[src/rtl/i2s_pkg.sv]
// Shared constants and helpers for the I2S master transceiver.
package i2s_pkg;

    // Ceiling log2 for deriving counter and slot widths from power-of-two dividers.
    function automatic int clog2(input int value);
        int result;
        result = 0;
        while ((1 << result) < value) begin
            result = result + 1;
        end
        return result;
    endfunction

    localparam int DEF_MCLK_DIV_LRCK = 256;
    localparam int DEF_MCLK_DIV_SCLK = 4;
    localparam int DEF_PDATA_WIDTH   = 32;

    localparam int SLOT_BITS = clog2(DEF_MCLK_DIV_SCLK);
    localparam int CNT_BITS  = clog2(DEF_MCLK_DIV_LRCK);
    localparam int SLOTS     = 2 * DEF_PDATA_WIDTH;

endpackage

[src/rtl/i2s_clkgen.sv]
// Frame counter, SCLK/LRCK generation and one-cycle event strobes.
// Strobes are decoded from the next counter value, so a strobe that is high
// in a cycle names the event that happens on the coming mclk edge.
module i2s_clkgen
    import i2s_pkg::*;
#(
    parameter int MCLK_DIV_LRCK = DEF_MCLK_DIV_LRCK,
    parameter int MCLK_DIV_SCLK = DEF_MCLK_DIV_SCLK,
    parameter int PDATA_WIDTH   = DEF_PDATA_WIDTH
) (
    input  logic clk,
    input  logic rst_n,
    output logic sclk,
    output logic lrck,
    output logic slot_start,
    output logic sclk_rise,
    output logic load_tx,
    output logic left_done,
    output logic right_done
);

    localparam int SB = clog2(MCLK_DIV_SCLK);
    localparam int CB = clog2(MCLK_DIV_LRCK);

    logic [CB-1:0] cnt;
    logic [CB-1:0] cnt_nxt;

    // Power-of-two frame length lets the counter wrap naturally.
    assign cnt_nxt = cnt + CB'(1);

    // Event decode against the value cnt is about to take.
    always_comb begin
        slot_start = (cnt_nxt[SB-1:0] == '0);
        sclk_rise  = (cnt_nxt[SB-1:0] == SB'(MCLK_DIV_SCLK / 2));
        load_tx    = (cnt_nxt == CB'(MCLK_DIV_SCLK));
        right_done = (cnt_nxt == CB'(MCLK_DIV_SCLK));
        left_done  = (cnt_nxt == CB'((PDATA_WIDTH + 1) * MCLK_DIV_SCLK));
    end

    // Counter plus clock outputs registered from the next count so they line up with cnt.
    always_ff @(posedge clk or negedge rst_n) begin
        if (!rst_n) begin
            cnt  <= '0;
            sclk <= 1'b0;
            lrck <= 1'b0;
        end else begin
            cnt  <= cnt_nxt;
            sclk <= cnt_nxt[SB-1];
            lrck <= cnt_nxt[CB-1];
        end
    end

endmodule

[src/rtl/i2s.sv]
// I2S (Philips) bus master: generates SCLK/LRCK from MCLK, serialises the
// parallel left/right pair and deserialises the incoming stream.
module i2s
    import i2s_pkg::*;
#(
    parameter int MCLK_DIV_LRCK = DEF_MCLK_DIV_LRCK,
    parameter int MCLK_DIV_SCLK = DEF_MCLK_DIV_SCLK,
    parameter int PDATA_WIDTH   = DEF_PDATA_WIDTH
) (
    input  logic                   mclk_in,
    input  logic                   arstn_in,
    output logic                   lrck_out,
    output logic                   sclk_out,
    input  logic                   sdata_in,
    output logic [PDATA_WIDTH-1:0] pldata_out,
    output logic [PDATA_WIDTH-1:0] prdata_out,
    output logic                   sdata_out,
    input  logic [PDATA_WIDTH-1:0] pldata_in,
    input  logic [PDATA_WIDTH-1:0] prdata_in
);

    localparam int PW = PDATA_WIDTH;

    // Frame geometry must give exactly one bit slot per data bit.
    if ((MCLK_DIV_LRCK != 2 * PDATA_WIDTH * MCLK_DIV_SCLK) || (MCLK_DIV_SCLK < 2) ||
        ((1 << clog2(MCLK_DIV_SCLK)) != MCLK_DIV_SCLK) ||
        ((1 << clog2(MCLK_DIV_LRCK)) != MCLK_DIV_LRCK)) begin : g_cfg_err
        $error("i2s: MCLK_DIV_LRCK / MCLK_DIV_SCLK must equal 2*PDATA_WIDTH, both powers of two");
    end

    logic slot_start;
    logic sclk_rise;
    logic load_tx;
    logic left_done;
    logic right_done;

    logic [2*PW-1:0] tx_sr;
    logic [PW-1:0]   rx_sr;

    i2s_clkgen #(
        .MCLK_DIV_LRCK (MCLK_DIV_LRCK),
        .MCLK_DIV_SCLK (MCLK_DIV_SCLK),
        .PDATA_WIDTH   (PDATA_WIDTH)
    ) u_clkgen (
        .clk        (mclk_in),
        .rst_n      (arstn_in),
        .sclk       (sclk_out),
        .lrck       (lrck_out),
        .slot_start (slot_start),
        .sclk_rise  (sclk_rise),
        .load_tx    (load_tx),
        .left_done  (left_done),
        .right_done (right_done)
    );

    // Transmit: load at slot 1 (one-bit Philips delay), otherwise shift on every SCLK fall.
    always_ff @(posedge mclk_in or negedge arstn_in) begin
        if (!arstn_in) begin
            tx_sr     <= '0;
            sdata_out <= 1'b0;
        end else if (load_tx) begin
            tx_sr     <= {pldata_in, prdata_in};
            sdata_out <= pldata_in[PW-1];
        end else if (slot_start) begin
            tx_sr     <= tx_sr << 1;
            sdata_out <= tx_sr[2*PW-2];
        end
    end

    // Receive: sample mid-slot on SCLK rise, MSB first.
    always_ff @(posedge mclk_in or negedge arstn_in) begin
        if (!arstn_in) begin
            rx_sr <= '0;
        end else if (sclk_rise) begin
            rx_sr <= {rx_sr[PW-2:0], sdata_in};
        end
    end

    // Parallel outputs capture a full word once its last bit has been sampled.
    always_ff @(posedge mclk_in or negedge arstn_in) begin
        if (!arstn_in) begin
            pldata_out <= '0;
            prdata_out <= '0;
        end else begin
            if (left_done)  pldata_out <= rx_sr;
            if (right_done) prdata_out <= rx_sr;
        end
    end

endmodule

[config.mk]
export PLATFORM = ihp-sg13g2
export DESIGN_NAME = i2s
export DESIGN_NICKNAME = d
export VERILOG_FILES = /design/src/rtl/i2s_pkg.sv /design/src/rtl/i2s_clkgen.sv /design/src/rtl/i2s.sv
export SDC_FILE = /design/constraint.sdc
export NUM_CORES = 1
export LEC_CHECK = 0
export ABC_AREA = 1
export ABC_CLOCK_PERIOD_IN_PS = 2800
export BUFFER_PORTS_ARGS = -buffer_cell sg13g2_buf_2
export CAP_MARGIN = 15
export CORE_ASPECT_RATIO = 1.2
export CORE_UTILIZATION = 55
export DETAILED_ROUTE_END_ITERATION = 8
export GPL_TIMING_DRIVEN = 0
export PLACE_DENSITY_LB_ADDON = 0.3
export REMOVE_ABC_BUFFERS = 1
export SYNTH_ARGS = -nofsm -noshare
export SYNTH_HDL_FRONTEND = slang
export SYNTH_SLANG_ARGS = --single-unit
export TNS_END_PERCENT = 20
[constraint.sdc]
create_clock -name mclk_in -period 2.8 [get_ports mclk_in]
set_clock_uncertainty 0.15 [all_clocks]
set_input_delay 0.28 -clock mclk_in [delete_from_list [all_inputs] [get_ports mclk_in]]
set_output_delay 0.28 -clock mclk_in [all_outputs]
set_load 0.005 [all_outputs]
=== Word-level counts from Yosys, hierarchy flattened ===
Index checks and enable logic that the tools add are counted.
W data, S select, Z words.

* Flip-flop bits (word level): 170
* Input port bits: 67
* Output and inout bits: 67
* Word-level logic and storage cells: 18

* Add/sub/neg operators: 1
* Eq/ne operators: 3
* Multiplexer cells: 4
* Reduce and logical (&&, ||, !) cells: 2

{| class="wikitable"
|+ Operators with widths
! cell !! count
|-
| $mux W63 || 2
|-
| $add A8 B1 Y8 const B || 1
|-
| $eq A8 B3 Y1 const B || 1
|-
| $eq A8 B8 Y1 const B || 1
|-
| $eq A2 B2 Y1 const B || 1
|-
| $logic_not A2 Y1 || 1
|-
| $mux W1 || 2
|-
| $reduce_bool A2 Y1 || 1
|}

=== Longest topological paths before layout ===
* Word-level depth: 4
* Mapped depth: 12
* Depth with buffers taken out: 10

=== Modules after synthesis ===
From an unflattened synthesis, not the netlist that was laid out.

* Cells, all modules: 722
* Area total of the unflattened synthesis: 13357.6 µm²

{| class="wikitable"
|+ Modules (own cells, without submodules)
! module !! instances !! cells each !! area each (µm²) !! seq. area each (µm²)
|-
| i2s || 1 || 679 || 12648.2 || 7838.2
|-
| i2s_clkgen || 1 || 43 || 709.4 || 391.9
|}

=== Least setup slack after synthesis ===
Ideal clock, no wire load.

* Path type: register -> register
* Start: register u_clkgen.cnt[1]
* End: register tx_sr[44]
* Library setup time: 0.120 ns
* Arrival: 1.165 ns
* Data required time: 2.530 ns
* Slack: 1.364 ns
* Stages on the path, launching flop included: 12
* Buffers on the path: 2
* Clock period less this slack: 1.436 ns
* Cell sequence: dfrbpq_1 -> nand3_1 -> nor3_2 -> nand2_1 -> nand2_1 -> nand2_2 -> nor2b_2 -> buf_4 -> buf_8 -> nand3_1 -> nand3_1 -> nand2_1

* Word-level cells in the longest chain between the ends: 3
* Elaborated cells on any way between the ends: 5
* Those cells by class: 1 x add/sub; 1 x eq/ne; 1 x mux; 2 x reduce/logical

{| class="wikitable"
|+ Ends and longest elaborated chain
! item !! RTL line !! RTL
|-
| from (decl) || i2s_clkgen.sv:25 || <nowiki>logic [CB-1:0] cnt;</nowiki>
|-
| from (signal assigned) || i2s_clkgen.sv:47 || <nowiki>cnt <= cnt_nxt;</nowiki>
|-
| $add A8 B1 Y8 * || i2s_clkgen.sv:29 || <nowiki>assign cnt_nxt = cnt + CB'(1);</nowiki>
|-
| net u_clkgen.cnt_nxt[6] || i2s_clkgen.sv:26 || <nowiki>logic [CB-1:0] cnt_nxt;</nowiki>
|-
| $eq A8 B3 Y1 * || i2s_clkgen.sv:35 || <nowiki>load_tx = (cnt_nxt == CB'(MCLK_DIV_SCLK));</nowiki>
|-
| $mux W63 / $reduce_bool A2 Y1 (equally long branches) || n/a ||
|-
| to (signal assigned) || i2s.sv:62 || <nowiki>tx_sr <= {pldata_in, prdata_in};</nowiki>
|-
| to (signal assigned) || i2s.sv:65 || <nowiki>tx_sr <= tx_sr << 1;</nowiki>
|-
| to (decl) || i2s.sv:37 || <nowiki>logic [2*PW-1:0] tx_sr;</nowiki>
|}

Mark *: on every way through the listed nets, which the timed path passes. The rest lies on a longest branch.
A chain may end at the register's enable or synchronous reset.

=== Worst setup path after layout ===
* Start: register u_clkgen.cnt[0]
* End: register tx_sr[47]

* Word-level cells in the longest chain between the ends: 3
* Elaborated cells on any way between the ends: 5
* Those cells by class: 1 x add/sub; 1 x eq/ne; 1 x mux; 2 x reduce/logical

{| class="wikitable"
|+ Ends and longest elaborated chain
! item !! RTL line
|-
| $add A8 B1 Y8 * || i2s_clkgen.sv:29
|-
| $eq A8 B3 Y1 / $logic_not A2 Y1 (equally long branches) || i2s_clkgen.sv:35, i2s_clkgen.sv:33
|-
| $mux W63 / $reduce_bool A2 Y1 (equally long branches) || n/a
|}

Mark *: on every way between the ends. The rest lies on a longest branch, timed or not.

==> run summary <==
Library cell used as clock root buffer: sg13g2_buf_8. After layout, the worst setup slack is 270 ps. The run gives 6,425 as the routed via count. The clock period minus worst slack was 2530 ps; the total power density per cell area was 345 nW/um^2.

TritonCTS built the clock tree. The number of levels the H-tree was split into is 5. The number of buffers inserted by port buffering was 133. The die is 182 um wide. The run gives 0 as the final count of pins violating max slew.

In this run the cell area measured after placement is 15,500 um^2. Summed over all instances, the cell type with the most area after synthesis is sg13g2_dfrbpq_1. The number of buffers and inverters on the critical path is 9. The tools report the last weighted congestion value of the routability-driven placer as 0.539. Global routing consumed, over all layers together, 9.62% of the routing resources.

The most frequent cell on the critical path was sg13g2_buf_1. Cell type of the slowest stage on the worst timing path: sg13g2_dfrbpq_1. In the final layout, the share of cells above drive strength 1 is 16.3%. Number of unique standard cell types used by synthesis: 20. The timing-limited maximum frequency is 395 MHz, and the design internal power is 5020 uW. The tools report the starting density of the core as 55.8%. Entering global routing, the biggest net connects 17 pins. The checks that failed: max-fanout violations.

The maximum count of clock buffers along a single path came out at 3. Row generation in the floorplan step produced 46 rows. The signal on the critical path passes through nand2_1, buf_1, buf_1, buf_2, nor4_1, nor2b_2, buf_1, buf_2, nand2_2, buf_1, buf_1, buf_1, buf_2, nand2_1, nand3_1, nand2_1. The initial antenna violation count was 0; the final-stage net count was 1,234.

Leaving out fill and tap cells, the most frequent cell in the layout is sg13g2_nand2_1. Global routing finished with a remaining overflow of 0. The post-synthesis area per instance was 15.4 um^2.

Measured against its own limit, the worst slew margin works out to 89.5%. The leakage power came out at 0.626 uW. The logs give 0 for the number of failing hold endpoints at the final stage and 0 for the final number of setup-violating endpoints. After clock tree synthesis, the clock-pin slew on the worst setup and hold paths is 30 ps. The logs give 1 for the max-fanout violation count and 57.9% for the part of the Yosys area used for sequential elements. Post-CTS timing repair inserted 0 buffers for setup. Summing internal, switching and leakage power gives 5910 uW. By area the synthesized netlist is led by sg13g2_dfrbpq_1 58%, sg13g2_nand2_1 15%, sg13g2_nand3_1 8.3%.

The area share of the largest cell type after synthesis is 57.9%. The slew of the pin with the lowest slew margin is 264 ps. Relative to the synthesized area, the layout overhead comes to 20.4%.

STA classifies the critical path startpoint as a flop. The register bit count reported by yosys was 168. For the routed wire length, the log shows 27,400 um.

The switching power came out at 889 uW. The library cells used most frequently in the layout, excluding fill and tap cells, are 291 x sg13g2_nand2_1, 173 x sg13g2_inv_1, 168 x sg13g2_dfrbpq_1. For the cell area after technology mapping, the log shows 14,200 um^2. The floorplan die height is 211 um, and the detailed placement HPWL is 19,800 um.

The clock net in this run drives a total of 168 sinks. The post-route non-filler standard cell count came out at 1,173. In this run, the combinational gates consume 2.3% of the power. In this run the standard cell core region covers 25,500 um^2. The detail route stage leaves a number of antenna-violating nets equal to 0. The die footprint is 38,300 um^2, and the switching power share of the total is 15.1%. The tools report the part of the power in the clock network as 42.3%.

Setup repair after global routing left no endpoint under its margin. With fillers left out, the area of the finished cells amounts to 17,100 um^2. The critical path in this run is classified as reg -> reg. Buffers inserted during clock tree synthesis total 49. The I/O pin total is 134, and the maximum fanout count along the critical path is 8.

The stage delay of the slowest cell on the critical path was 230 ps. The gate count of the mapped netlist is 921. For the number of maximum-capacitance constraint violations, the log shows 0. The clock network latency to the later pin of the worst-skew pair came out at 360 ps.

First-pass GRT wire length: 43,700 um. On the critical path the largest part of the delay comes from buffers and inverters. For the starting DRC count in detailed routing, the log shows 245.

The type of the tightest min-delay check is in -> reg. The routed length per placed instance works out to 23.3 um. In the routed design, unresolved DRC markers number 0. The run gives 6,724 as the via count of the first global-routing pass. The logs give 0 for the tap cell count and 4 for the number of optimization iterations in the first detailed-route pass. The worst path uses 90.4% of the clock period. Using the TritonRoute via totals, the vias-per-cell ratio works out to 5.48. Data arrives at the worst endpoint at 2620 ps. The post-place setup slack is 104 ps. The number of placed instances, taps included, is 1,114. The summed negative setup slack over all endpoints came out at 0 ps.

Peak ir drop on the vdd network: 4.59 mV. STA classifies the critical path endpoint as a flop. Registers are responsible for 55.4% of the overall power. Data on the critical path is required at its endpoint by 2890 ps. The repair_antennas step left the layout with diodes totalling 0. The run finished, with violations left. The run gives 1 as the number of warnings issued by yosys.
[kinds of logic after synthesis]
logic type                Yosys count  share of synthesized area, %
and+or+nand+nor                   430                          23.9
xor gates and xnor gates            4                         0.409
DFF                               168                          57.9
buffers and inverters             221                          11.5
AOI/OAI and AO/OA                  98                          6.26
[cells in the mapped netlist, drive strengths merged]
cell	count
dfrbpq	168
nand2	293
xnor2	2
o21ai	97
xor2	2
nor4	1
inv	165
nand4	1
nor3	1
nor2b	2
nand2b	1
nand3	130
a21oi	1
nor2	1
buf	56
[metal layers]
layer / wire (um) / track usage, % / share of wire [%] / vias up
Metal5: 0 / 0 / 0 / -
Metal4: 459 / 0 / 1.7 / 0
Metal3: 12600 / 15.4 / 46 / 92
Metal2: 14300 / 24.1 / 52 / 2863
Metal1: - / - / - / 3470
[path summary, 6_finish.rpt]
kind | from | endpoint | slack (ps) | cells past startpoint
worst max-delay path | u_clkgen.cnt[0] | tx_sr[47] | 270 | 16
worst min-delay path | prdata_in[16] | tx_sr[16] | 50 | 5
worst max register to register | u_clkgen.cnt[0] | tx_sr[47] | 270 | 16
worst min register to register | u_clkgen.cnt[3] | u_clkgen.cnt[3] | 130 | 1
max in group asynchronous | arstn_in | pldata_out[12] | 1390 | 6
min in group asynchronous | arstn_in | prdata_out[21] | 350 | 3
[area by class of cell]
type                       count  area, um^2
fill                        1268        8350
clock inverter                 8        43.5
clock buffer                  49        1500
timing repair buffer         251        2090
inverter                     165         898
sequential                   168        8230
multi-input combinational    532        4340
[flip-flops by register name, summed over array words and instances (netlist names)]
signal and flops:
u_clkgen.cnt 8, prdata_out 32, sdata_out 1, rx_sr 32
tx_sr 63, pldata_out 32
[metrics by stage]
| step | utilization (%) | hold WS, ps |
|---|---|---|
| after floorplan | - | 110 |
| after global placement | 57.6 | 120 |
| after detailed placement | 60.9 | 123 |
| after CTS | 67.1 | 26.2 |
| after global routing | 67.2 | 36.7 |
| final | 67.2 | 48.3 |
[what timing repair did]
action                     in CTS  in global routing
hold endpoints to repair        2                  0
resized for setup               0                  5
hold buffers                    2                  0
setup endpoints to repair       0                 28
[power groups by stage]
stage | Clock, uW | Sequential (uW) | Combinational [uW]
4_1_cts | 2520 | 3270 | 134
6_report | 2500 | 3270 | 134
2_1_floorplan | 0 | 3300 | 50.4
3_3_place_gp | 0 | 3310 | 118
5_1_grt | 2630 | 3270 | 150
3_5_place_dp | 0 | 3300 | 131
[worst register-to-register path: cells and delay by family, from the launching register on]
| kind | cells | stage delay (ps) |
|---|---|---|
| buf+inv | 9 | 1360 |
| flops | 1 | 230 |
| simple gates | 7 | 670 |
(Power assumes the default switching activity.)
